## src/rtl/mcu_clock_sequencer_pkg.sv

```systemverilog
// Shared types for the MCU clock sequencer.
// Holds the 2-bit mode encoding and the mode-advance order.
package mcu_clock_sequencer_pkg;

  typedef enum logic [1:0] {
    MODE_RUN   = 2'b00,
    MODE_SLOW  = 2'b01,
    MODE_STEP  = 2'b10,
    MODE_BURST = 2'b11
  } mode_t;

  // Cyclic order: RUN -> SLOW -> STEP -> BURST -> RUN
  function automatic mode_t next_mode(input mode_t m);
    case (m)
      MODE_RUN:   next_mode = MODE_SLOW;
      MODE_SLOW:  next_mode = MODE_STEP;
      MODE_STEP:  next_mode = MODE_BURST;
      default:    next_mode = MODE_RUN;
    endcase
  endfunction

endpackage

```

## src/rtl/mcu_clock_sequencer_key_debounce.sv

```systemverilog
// Key conditioning for one raw active-low push key.
// Two-flop synchronizer, then a debouncer that accepts a new level only after
// DEBOUNCE_CYCLES consecutive synchronized samples that differ from the
// accepted level, then a one-cycle press pulse on each accepted 1->0 change.
// Ports:
//   clk, reset_n : system clock, asynchronous active-low reset
//   key_n        : raw key, active-low, asynchronous to clk
//   press        : registered one-cycle pulse on an accepted press
module key_debounce #(
  parameter int unsigned DEBOUNCE_CYCLES = 1000000
) (
  input  logic clk,
  input  logic reset_n,
  input  logic key_n,
  output logic press
);

  localparam int unsigned CNT_W = $clog2(DEBOUNCE_CYCLES + 1);
  localparam logic [CNT_W-1:0] CNT_LAST = CNT_W'(DEBOUNCE_CYCLES - 1);

  logic             sync1;
  logic             sync2;
  logic             level;
  logic [CNT_W-1:0] cnt;

  // cnt tracks how many consecutive samples have disagreed with level; a
  // sample that agrees again restarts it from zero.
  always_ff @(posedge clk or negedge reset_n) begin
    if (!reset_n) begin
      sync1 <= 1'b1;
      sync2 <= 1'b1;
      level <= 1'b1;
      cnt   <= '0;
      press <= 1'b0;
    end else begin
      sync1 <= key_n;
      sync2 <= sync1;
      press <= 1'b0;
      if (sync2 == level) begin
        cnt <= '0;
      end else if (cnt == CNT_LAST) begin
        level <= sync2;
        cnt   <= '0;
        press <= ~sync2;
      end else begin
        cnt <= cnt + CNT_W'(1);
      end
    end
  end

endmodule

```

## src/rtl/mcu_clock_sequencer.sv

```systemverilog
// MCU clock sequencer: generates a clock enable for an MCU core in one of
// four modes selected by a mode key (RUN, SLOW, STEP, BURST) and counts the
// enabled cycles. Pressing both keys together clears the cycle count.
// Ports:
//   clk, reset_n : system clock, asynchronous active-low reset
//   mode_key_n   : raw mode key, active-low
//   step_key_n   : raw step key, active-low
//   mcu_clk_en   : registered MCU clock enable
//   mode         : current mode (00 RUN, 01 SLOW, 10 STEP, 11 BURST)
//   busy         : high while a BURST sequence runs
//   step_count   : number of cycles with mcu_clk_en=1 (wrapping)
module mcu_clock_sequencer
  import mcu_clock_sequencer_pkg::*;
#(
  parameter int unsigned DEBOUNCE_CYCLES = 1000000,
  parameter int unsigned SLOW_DIV        = 8388608,
  parameter int unsigned BURST_LEN       = 16
) (
  input  logic        clk,
  input  logic        reset_n,
  input  logic        mode_key_n,
  input  logic        step_key_n,
  output logic        mcu_clk_en,
  output logic [1:0]  mode,
  output logic        busy,
  output logic [31:0] step_count
);

  localparam int unsigned DIV_W   = $clog2(SLOW_DIV + 1);
  localparam int unsigned BURST_W = $clog2(BURST_LEN + 1);
  localparam logic [DIV_W-1:0]   DIV_LAST   = DIV_W'(SLOW_DIV - 1);
  localparam logic [BURST_W-1:0] BURST_LAST = BURST_W'(BURST_LEN);

  logic               mode_press;
  logic               step_press;
  mode_t              mode_q;
  logic [DIV_W-1:0]   div;
  logic [BURST_W-1:0] burst;

  logic mode_evt;
  logic clear_evt;
  logic slow_wrap;
  logic burst_start;
  logic burst_done;
  logic en_next;

  key_debounce #(.DEBOUNCE_CYCLES(DEBOUNCE_CYCLES)) u_mode_key (
    .clk     (clk),
    .reset_n (reset_n),
    .key_n   (mode_key_n),
    .press   (mode_press)
  );

  key_debounce #(.DEBOUNCE_CYCLES(DEBOUNCE_CYCLES)) u_step_key (
    .clk     (clk),
    .reset_n (reset_n),
    .key_n   (step_key_n),
    .press   (step_press)
  );

  // burst counts enable cycles already issued, so it reaches BURST_LEN on
  // the last enabled cycle of the sequence.
  always_comb begin
    mode_evt    = mode_press & ~step_press;
    clear_evt   = mode_press & step_press;
    slow_wrap   = (div == DIV_LAST);
    burst_start = (mode_q == MODE_BURST) & step_press & ~mode_press & ~busy;
    burst_done  = busy & (burst == BURST_LAST);
    en_next     = 1'b0;
    // Any mode-key event (alone or with step) forces the enable low.
    if (!mode_press) begin
      case (mode_q)
        MODE_RUN:   en_next = 1'b1;
        MODE_SLOW:  en_next = slow_wrap;
        MODE_STEP:  en_next = step_press;
        MODE_BURST: en_next = burst_start | (busy & ~burst_done);
        default:    en_next = 1'b0;
      endcase
    end
  end

  always_ff @(posedge clk or negedge reset_n) begin
    if (!reset_n) begin
      mode_q <= MODE_RUN;
    end else if (mode_evt) begin
      mode_q <= next_mode(mode_q);
    end
  end

  always_ff @(posedge clk or negedge reset_n) begin
    if (!reset_n) begin
      div <= '0;
    end else if (mode_evt) begin
      div <= '0;
    end else if (mode_q == MODE_SLOW) begin
      div <= slow_wrap ? '0 : div + DIV_W'(1);
    end
  end

  always_ff @(posedge clk or negedge reset_n) begin
    if (!reset_n) begin
      busy  <= 1'b0;
      burst <= '0;
    end else if (mode_evt) begin
      busy  <= 1'b0;
      burst <= '0;
    end else if (burst_start) begin
      busy  <= 1'b1;
      burst <= BURST_W'(1);
    end else if (busy) begin
      if (burst_done) begin
        busy  <= 1'b0;
        burst <= '0;
      end else begin
        burst <= burst + BURST_W'(1);
      end
    end
  end

  // step_count is advanced with the enable it accompanies, so it already
  // includes the cycle currently being enabled.
  always_ff @(posedge clk or negedge reset_n) begin
    if (!reset_n) begin
      mcu_clk_en <= 1'b0;
      step_count <= '0;
    end else begin
      mcu_clk_en <= en_next;
      if (clear_evt) begin
        step_count <= '0;
      end else begin
        step_count <= step_count + {31'd0, en_next};
      end
    end
  end

  assign mode = mode_q;

endmodule
```

## config.mk

```make
export PLATFORM = asap7
export DESIGN_NAME = mcu_clock_sequencer
export DESIGN_NICKNAME = d
export VERILOG_FILES = /design/src/rtl/mcu_clock_sequencer_pkg.sv /design/src/rtl/mcu_clock_sequencer_key_debounce.sv /design/src/rtl/mcu_clock_sequencer.sv
export SDC_FILE = /design/constraint.sdc
export NUM_CORES = 1
export LEC_CHECK = 0
export BUFFER_PORTS_ARGS = -buffer_cell BUFx2_ASAP7_75t_R
export CAP_MARGIN = 10
export CORE_MARGIN = 0.5
export CORE_UTILIZATION = 46
export CORNER = WC
export DETAILED_ROUTE_END_ITERATION = 16
export PLACE_DENSITY = 0.65
export SLEW_MARGIN = 20
export SYNTH_ARGS = -nofsm -noshare
export SYNTH_HDL_FRONTEND = slang
export SYNTH_SLANG_ARGS = --single-unit
```

## constraint.sdc

```tcl
# times in ps, capacitances in fF
create_clock -name clk -period 1250 [get_ports clk]
set_input_delay 125 -clock clk [delete_from_list [all_inputs] [get_ports clk]]
set_output_delay 125 -clock clk [all_outputs]
set_load 1 [all_outputs]
```

==> results of run 1 <==
-- cell usage in the layout (no fill, tap or decap), types with 4 or more instances in the layout --
cell,count
XNOR2x2,5
AO21x1,22
BUFx2,43
INVx1,58
OA211x2,5
NAND2x1,40
AND3x1,67
OR5x1,18
DFFASRHQNx1,113
TIEHIx1,113
BUFx10,23
OR3x1,53
XOR2x2,20
OAI21x1,24
AO31x2,6
AND4x1,5
OR4x1,29
NOR3x1,5
AND5x1,10
OR2x2,24
OA21x2,4
NOR2x1,15
AND2x2,27
-- final cells by class --
| class | instances | area (µm²) |
|---|---|---|
| inverters | 58 | 2.54 |
| clock inverters | 5 | 0.394 |
| repair buffers | 50 | 4.37 |
| fillers | 976 | 85.9 |
| well taps | 102 | 2.97 |
| tie cells | 113 | 4.94 |
| flip-flops and latches | 113 | 42.8 |
| multi-input cells | 393 | 40.5 |
| clock buffers | 27 | 5.19 |
-- cells by family after synthesis --
group           after synthesis  synth area share [%]
flops                       113                  48.7
other cells                   1                0.0497
compound gates               67                  9.33
buf+inv                      85                  5.22
xor+xnor                     25                  4.56
simple gates                301                  32.1
-- worst paths after layout --
check | start | to | slack, ps | depth (start not counted)
worst max-delay path | div[1]$_DFFE_PN0P_ | step_count[16]$_DFF_PN0_ | 590 | 9
worst min-delay path | reset_n | div[20]$_DFFE_PN0P_ | 27 | 1
worst max register to register | div[1]$_DFFE_PN0P_ | step_count[16]$_DFF_PN0_ | 590 | 9
worst min register to register | u_mode_key.sync1$_DFF_PN1_ | u_mode_key.sync2$_DFF_PN1_ | 63 | 1
max in group asynchronous | reset_n | u_step_key.level$_DFFE_PN1P_ | 1029 | 3
min in group clk | step_key_n | u_step_key.sync1$_DFF_PN1_ | 29 | 2
-- stage by stage --
stage / setup slack, ps / utilization, % / hold WS, ps
3_3_place_gp: 621 / 51.1 / 67.7
4_1_cts: 611 / 54.2 / 0.878
3_5_place_dp: 614 / 51.2 / 68.5
6_report: 590 / 54.7 / 27.1
2_1_floorplan: 690 / - / 67.2
5_1_grt: 580 / 54.7 / 19.7
-- registers in the layout, summed over array words and instances (netlist names) --
register,cells
u_step_key.sync2,1
u_mode_key.level,1
u_mode_key.sync1,1
u_step_key.press,1
mcu_clk_en,1
div,24
step_count,32
burst,5
u_mode_key.cnt,20
busy,1
mode,2
u_step_key.cnt,20
u_mode_key.press,1
u_step_key.level,1
u_mode_key.sync2,1
u_step_key.sync1,1
-- synthesized netlist by cell type (4+ instances only) --
cell type / instances / area share (%)
OA211x2: 5 / 0.66
XNOR2x2: 5 / 0.91
AND4x1: 5 / 0.58
AND3x1: 67 / 6.7
XOR2x2: 20 / 3.6
AO31x2: 6 / 1.6
OR2x2: 24 / 2.4
NOR2x1: 15 / 1.5
OA21x2: 4 / 0.46
OR3x1: 53 / 5.3
AO21x1: 22 / 2.2
NAND2x1: 40 / 4.0
OAI21x1: 24 / 3.2
AND2x2: 27 / 2.7
AND5x1: 10 / 1.3
NOR3x1: 5 / 0.91
OR5x1: 18 / 2.4
OR4x1: 29 / 3.4
BUFx2: 25 / 2.1
DFFASRHQNx1: 113 / 49
INVx1: 58 / 2.9
-- critical path: stages, from the launching register on --
cell and delay (ps):
DFFASRHQNx1 112, OR4x1 84, OR5x1 84, OA31x2 51, OR3x1 45, BUFx2 51, BUFx6f 47, BUFx10 45
OR5x1 80, OAI21x1 16
-- report_power, final --
group,switching [W],internal (W),total (W)
combinational,0.00000435,0.00000144,0.00000657
clock,0.0000348,0.0000679,0.000103
sequential,0.000000588,0.0000482,0.0000490
-- timing repair --
action,in CTS,in global routing
hold buffers,1,1
setup buffers,0,0
endpoints found under the setup margin,0,0
hold endpoints to repair,1,1
-- layer usage --
metal | up-vias | GRT usage [%]
M7 | - | 0
M6 | 0 | 0
M5 | 0 | 2.57
M4 | 49 | 2.52
M3 | 358 | 18.5
M2 | 3390 | 20.5
M1 | 2264 | -
==> results.rst, run 1 <==
.. list-table::
   :header-rows: 1

   * - Metric
     - Value
   * - Startpoint-to-endpoint class of the critical path
     - reg -> reg
   * - Overall routing resource usage
     - about 9.0%
   * - Placed Instances
     - just over 800
   * - Run status
     - complete, no violations
   * - Clock transition at the register clock pins on the worst setup and hold paths after CTS
     - approximately 20 ps
   * - Max capacitance violation total
     - 0
   * - Amount of wire on M4 after detailed routing
     - about 120 µm
   * - Clock tree from TritonCTS
     - built
   * - Pin count of the biggest net entering global routing
     - 63
   * - Largest buffer count on any clock path
     - 2
   * - Diode insertion count for antenna repair
     - 0
   * - Sum of negative setup slack
     - 0 ps
   * - RSZ-0062 raised after global routing
     - no
   * - Final hold violations
     - 0
   * - Vias after detailed routing
     - 6061
   * - Worst slew pin tran
     - 224 ps
   * - Inserted Clock Buffers
     - 17
   * - Detailed-routing iteration count for the pre-antenna-repair pass
     - 4
   * - Number of endpoints failing setup at the final stage
     - 0
   * - Final Non-Filler Cells
     - roughly 860
   * - Last weighted congestion value of the routability-driven placer
     - roughly 0.55
   * - Required time of the critical path
     - about 1300 ps
   * - Maximum VDD drop
     - between 1 and 1.5 mV
   * - Total power of the final layout
     - roughly 0.00016 W
   * - Global-route wire length before repair
     - 2640 µm
   * - Overall die area
     - about 220 µm²
   * - CTS Root Cell
     - BUFx4
   * - Post-route clock skew
     - around 8.3 ps
   * - Count of mapped cells out of synthesis
     - roughly 590
   * - Number of sinks handled by clock tree synthesis
     - about 110
   * - Global-route congestion overflow total
     - 0
   * - Kind of path behind the tightest hold check
     - in -> async
   * - Number of max-slew violations in the final report
     - 0
   * - CP arrival
     - 748 ps
   * - Clock latency of the later-clocked register in the worst-skew pair
     - about 120 ps
   * - Startpoint types
     - register
   * - Number of warnings printed during yosys synthesis
     - 1
   * - Netlist cell types
     - 32
   * - Resize count post-CTS
     - 0
   * - Fmax
     - 1.51 GHz
   * - DRC viols
     - 0
   * - Finished Cell Area
     - roughly 100 µm²
   * - Total wirelength of the detailed-routed design
     - 1580 µm
   * - Max-Slew Margin vs Limit
     - ~30%
   * - Max Used Layer
     - M5
   * - Number of core rows
     - between 50 and 60
   * - Average footprint of a synthesized cell
     - 0.149 µm²
   * - Flops & latches, synth
     - between 100 and 150
   * - Cell Area, Synth
     - between 80 and 90 µm²
   * - Number of primary I/O pins
     - 40
   * - Most common flop cell mapped by yosys
     - DFFASRHQNx1
   * - Via density per instance
     - between 7 and 8
   * - Fraction of the cycle the final worst path needs
     - 52.8%
   * - Die Span Y
     - about 15 µm
   * - Kind of end point of the critical path
     - register
   * - Starting utilization of the core area
     - between 40% and 50%
   * - Routed wire length per instance
     - 1.84 µm
   * - Antenna Nets Post-Route
     - 0
   * - Fin crit period
     - between 600 and 700 ps
   * - Share of cells above drive strength 1
     - between 20% and 30%
   * - Die width
     - approximately 15 µm
   * - M3 Wirelength
     - about 830 µm
   * - Max H-tree Level
     - 4
   * - Signed area change from the synthesized netlist to the final layout
     - 17.9%
   * - Static leakage
     - 1100 nW
   * - Share of the yosys chip area belonging to registers
     - about half
   * - Number of DRC markers in iteration 0
     - 125
   * - Post-layout nets
     - between 700 and 800
   * - Placed cell area
     - around 97 µm²
   * - Via count of the first global-routing pass
     - 5569
   * - DP Wirelength
     - between 1000 and 1500 µm
   * - M2 routed wirelength after detailed routing
     - 602 µm
   * - Count of buffers inserted at the top-level ports
     - 39
   * - CP max FO
     - 18
   * - Pwr/cell area
     - 1530 mW/mm²
   * - Fraction of registers with async set or reset after synthesis
     - 100%
   * - Core ar.
     - 190 µm²
No activity file was read; power rests on OpenSTA's default activity.
==> run 2: changes to the inputs <==
--- a/config.mk
+++ b/config.mk
@@ -5,13 +5,13 @@
 export SDC_FILE = /design/constraint.sdc
 export NUM_CORES = 1
 export LEC_CHECK = 0
+export ABC_AREA = 1
 export BUFFER_PORTS_ARGS = -buffer_cell BUFx2_ASAP7_75t_R
 export CAP_MARGIN = 10
 export CORE_MARGIN = 0.5
 export CORE_UTILIZATION = 46
 export CORNER = WC
 export DETAILED_ROUTE_END_ITERATION = 16
-export PLACE_DENSITY = 0.65
 export SLEW_MARGIN = 20
 export SYNTH_ARGS = -nofsm -noshare
 export SYNTH_HDL_FRONTEND = slang
==> constraint.sdc (replaced) <==
# times in ps, capacitances in fF
create_clock -name clk -period 610 [get_ports clk]
set_input_delay 61 -clock clk [delete_from_list [all_inputs] [get_ports clk]]
set_output_delay 61 -clock clk [all_outputs]
set_load 1 [all_outputs]
==> results.rst, run 2 <==
.. list-table::
   :header-rows: 1

   * - Metric
     - Value
   * - CP max FO
     - 5 (was 18)
   * - RSZ-0062 raised after global routing
     - no (unchanged)
   * - Maximum VDD drop
     - 1.42 mV (was 1.03 mV)
   * - Required time of the critical path
     - 697 ps (was 1338 ps)
   * - Kind of end point of the critical path
     - register (unchanged)
   * - Global-route wire length before repair
     - 2850 µm (was 2640 µm)
   * - Fraction of the cycle the final worst path needs
     - 90.7% (was 52.8%)
   * - Final hold violations
     - 0 (unchanged)
   * - DRC viols
     - 0 (unchanged)
   * - DP Wirelength
     - 1300 µm (was 1070 µm)
   * - Reg2Reg Setup Slack
     - 57 ps (was 590 ps)
   * - Post-CTS setup buffer count
     - 0 (unchanged)
   * - Kind of path behind the tightest hold check
     - in -> reg (was in -> async)
   * - Pwr/cell area
     - 2820 mW/mm² (was 1530 mW/mm²)
   * - Via density per instance
     - 6.44 (was 7.04)
   * - Detailed-routing iteration count for the pre-antenna-repair pass
     - 3 (was 4)
   * - Global-route congestion overflow total
     - 0 (unchanged)
   * - Count of mapped cells out of synthesis
     - 715 (was 592)
   * - Clock tree from TritonCTS
     - built (unchanged)
   * - Last weighted congestion value of the routability-driven placer
     - 0.546 (was 0.555)
   * - Overall die area
     - 237 µm² (was 220 µm²)
   * - Antenna Nets Post-Route
     - 0 (unchanged)
   * - Vias after detailed routing
     - 6484 (was 6061)
   * - Worst slew pin tran
     - 222 ps (was 224 ps)
   * - Average footprint of a synthesized cell
     - 0.133 µm² (was 0.149 µm²)
   * - Fmax
     - 1.81 GHz (was 1.51 GHz)
   * - Pin count of the biggest net entering global routing
     - 62 (was 63)
   * - Number of core rows
     - 53 (was 51)
   * - Share of the yosys chip area belonging to registers
     - 45.0% (was 48.7%)
   * - Flops & latches, synth
     - 113 (unchanged)
   * - Max capacitance violation total
     - 0 (unchanged)
   * - Starting utilization of the core area
     - 46.5% (was 46.4%)
   * - Most common flop cell mapped by yosys
     - DFFASRHQNx1 (unchanged)
   * - Commonest non-fill, non-tap cell in the layout
     - INVx1
   * - Worst min-delay path startpoint
     - step_key_n
   * - Max-Slew Margin vs Limit
     - 30.6% (was 30.0%)
   * - Largest buffer count on any clock path
     - 2 (unchanged)
   * - Netlist cell types
     - 33 (was 32)
   * - Post-layout nets
     - 893 (was 750)
   * - Die Span Y
     - 15.4 µm (was 14.8 µm)
   * - CP arrival
     - 640 ps (was 748 ps)
   * - Number of primary I/O pins
     - 40 (unchanged)
   * - Reg with most FFs
     - step_count (unchanged)
   * - Place WS
     - 65.7 ps (was 614 ps)
   * - Startpoint-to-endpoint class of the critical path
     - reg -> reg (unchanged)
   * - Clock latency of the later-clocked register in the worst-skew pair
     - 123 ps (about the same)
   * - Library cell with the largest summed area after synthesis
     - DFFASRHQNx1 (unchanged)
   * - Delay contributed by the slowest stage of the critical path
     - 115 ps (was 112 ps)
   * - Final standard cell utilization of the core
     - 54.5% (was 54.7%)
   * - Number of endpoints failing setup at the final stage
     - 0 (unchanged)
   * - Die width
     - 15.4 µm (was 14.8 µm)
   * - Overall routing resource usage
     - 9.52% (was 9.00%)
   * - Total power of the final layout
     - 0.000315 W (was 0.000158 W)
   * - Run status
     - complete, no violations (unchanged)
   * - Cell Area, Synth
     - 95.3 µm² (was 88.0 µm²)
   * - R2R Path Start
     - burst[0]$_DFFE_PN0P_ (was div[1]$_DFFE_PN0P_)
   * - Area share of the largest cell type after synthesis
     - 45.0% (was 48.7%)
   * - Slowest cell on crit path
     - DFFASRHQNx1 (unchanged)
   * - Buffers & Inverters on Critical Path
     - 0 (was 3)
   * - Count of buffers inserted at the top-level ports
     - 39 (unchanged)
   * - Number of DRC markers in iteration 0
     - 99 (was 125)
   * - Signed area change from the synthesized netlist to the final layout
     - 17.2% (was 17.9%)
   * - CTS Root Cell
     - BUFx4 (unchanged)
   * - Post-route clock skew
     - 8.49 ps (was 8.30 ps)
   * - Max H-tree Level
     - 4 (unchanged)
   * - Most frequently used cell type in the post-synthesis netlist
     - INVx1 (was DFFASRHQNx1)
   * - Top area cells in the synthesized netlist
     - DFFASRHQNx1 (45%), NOR2x1 (7.8%), AND3x1 (7.4%) (was DFFASRHQNx1 (49%), AND3x1 (6.7%), OR3x1 (5.3%))
   * - Fraction of registers with async set or reset after synthesis
     - 100% (unchanged)
   * - Number of warnings printed during yosys synthesis
     - 1 (unchanged)
   * - Startpoint types
     - register (unchanged)
   * - Critical path's top delay family
     - simple AND/OR/NAND/NOR gates (unchanged)
   * - Diode insertion count for antenna repair
     - 0 (unchanged)
   * - Number of cells on the worst hold path
     - 4
   * - Top flop regs
     - step_count x32, div x24 (unchanged)
   * - Via count of the first global-routing pass
     - 5962 (was 5569)
   * - Sum of negative setup slack
     - 0 ps (unchanged)
   * - Post-synth top cells
     - INVx1 (139), DFFASRHQNx1 (113), NOR2x1 (85), AND3x1 (81), NAND2x1 (60) (was DFFASRHQNx1 (113), AND3x1 (67), INVx1 (58), OR3x1 (53), NAND2x1 (40))
   * - Number of flip-flops under the largest register name
     - 32 (unchanged)
   * - Hold endpoint
     - u_step_key.sync1$_DFF_PN1_
   * - Total wirelength of the detailed-routed design
     - 1750 µm (was 1580 µm)
   * - Layout fillers
     - 1080 (was 976)
   * - Worst setup slack after layout
     - 56.9 ps (was 590 ps)
   * - Worst reg2reg endpoint
     - step_count[20]$_DFF_PN0_ (was step_count[16]$_DFF_PN0_)
   * - Number of sinks handled by clock tree synthesis
     - 113 (unchanged)
   * - Static leakage
     - 1190 nW (was 1100 nW)
   * - Clock transition at the register clock pins on the worst setup and hold paths after CTS
     - 21 ps (was 20 ps)
   * - Cell Chain, Critical Path
     - NAND2x1 -> NOR2x1 -> AOI21x1 -> OAI21x1 -> NAND2x1 -> OAI21x1 -> NOR2x1 -> AND3x1 -> NAND2x1 -> AND2x2 -> NOR2x1 (was OR4x1 -> OR5x1 -> OA31x2 -> OR3x1 -> BUFx2 -> BUFx6f -> BUFx10 -> OR5x1 -> OAI21x1)
   * - Share of cells above drive strength 1
     - 19.3% (was 24.1%)
   * - Fin crit period
     - 553 ps (was 660 ps)
   * - FF-to-FF path depth
     - 11 (was 9)
   * - Routed wire length per instance
     - 1.74 µm (was 1.84 µm)
   * - Highest-count cells in the layout ignoring fill and taps
     - INVx1 (139), DFFASRHQNx1 (113), TIEHIx1 (113), NOR2x1 (85), AND3x1 (81) (was DFFASRHQNx1 (113), TIEHIx1 (113), AND3x1 (67), INVx1 (58), OR3x1 (53))
   * - Number of max-slew violations in the final report
     - 0 (unchanged)
   * - Core ar.
     - 205 µm² (was 190 µm²)
   * - Inserted Clock Buffers
     - 17 (unchanged)
==> run 2: metrics by stage <==
stage / instances / hold slack, ps / instance area, µm²
finish: 1007 / 18.5 / 112
global route: 1007 / 12.4 / 112
CTS: 1007 / 13.2 / 112
detailed placement: 967 / 67.9 / 106
global placement: 967 / 67.8 / 106
floorplan: 827 / 18.2 / 100
==> run 2: area by class of cell <==
class	instances	area (µm²)	area share, %
inverters	142	6.25	5.60
well taps	106	3.09	2.77
flip-flops and latches	113	42.8	38.4
clock buffers	25	4.78	4.28
repair buffers	54	3.99	3.58
tie cells	113	4.94	4.43
multi-input cells	448	45.2	40.5
clock inverters	6	0.496	0.444
==> run 2: worst reg2reg max path: stages (launching register included) <==
cell and delay, ps:
DFFASRHQNx1 115, NAND2x1 38, NOR2x1 32, AOI21x1 33
OAI21x1 23, NAND2x1 27, OAI21x1 41, NOR2x1 55
AND3x1 73, NAND2x1 29, AND2x2 37, NOR2x1 16
==> run 2: worst max path at each step <==
stage                                startpoint                      endpoint  slack, ps  depth (start not counted)
CTS                          div[0]$_DFFE_PN0P_      step_count[21]$_DFF_PN0_         58                         11
finish                     burst[0]$_DFFE_PN0P_      step_count[20]$_DFF_PN0_         57                         11
floorplan           u_step_key.cnt[0]$_DFF_PN0_  u_step_key.cnt[18]$_DFF_PN0_         99                         11
global route               burst[0]$_DFFE_PN0P_      step_count[20]$_DFF_PN0_         28                         11
detailed placement           div[0]$_DFFE_PN0P_      step_count[21]$_DFF_PN0_         66                         11
global placement           burst[0]$_DFFE_PN0P_      step_count[20]$_DFF_PN0_         70                         11
==> run 2: power by group <==
part | leakage, nW | switching [W] | internal [W]
combinational | 869 | 0.00000966 | 0.00000253
clock | 105 | 0.0000726 | 0.000129
sequential | 212 | 0.000000705 | 0.0000986
==> run 2: cells by family (layout without fill, tap and decap cells) <==
group	after synthesis	after routing	synth area share [%]
simple gates	330	330	34.0
buf+inv	153	227	7.49
flops	113	113	45.0
compound gates	112	112	12.5
xor+xnor	6	6	1.01
other cells	1	113	0.0459
==> run 2: metal layers <==
metal | vias to the layer above | routed length [µm] | track usage (%)
M1 | 2522 | - | -
M2 | 3702 | 710 | 22.6
M3 | 228 | 903 | 19.3
M4 | 32 | 112 | 2.58
M5 | 0 | 26 | 2.08
M6 | 0 | 0 | 0
M7 | - | 0 | 0
==> run 2: what timing repair did <==
action                    4_1_cts  5_1_grt
hold endpoints to repair       59        0
hold buffers                    9        0
gates resized for setup         0        0
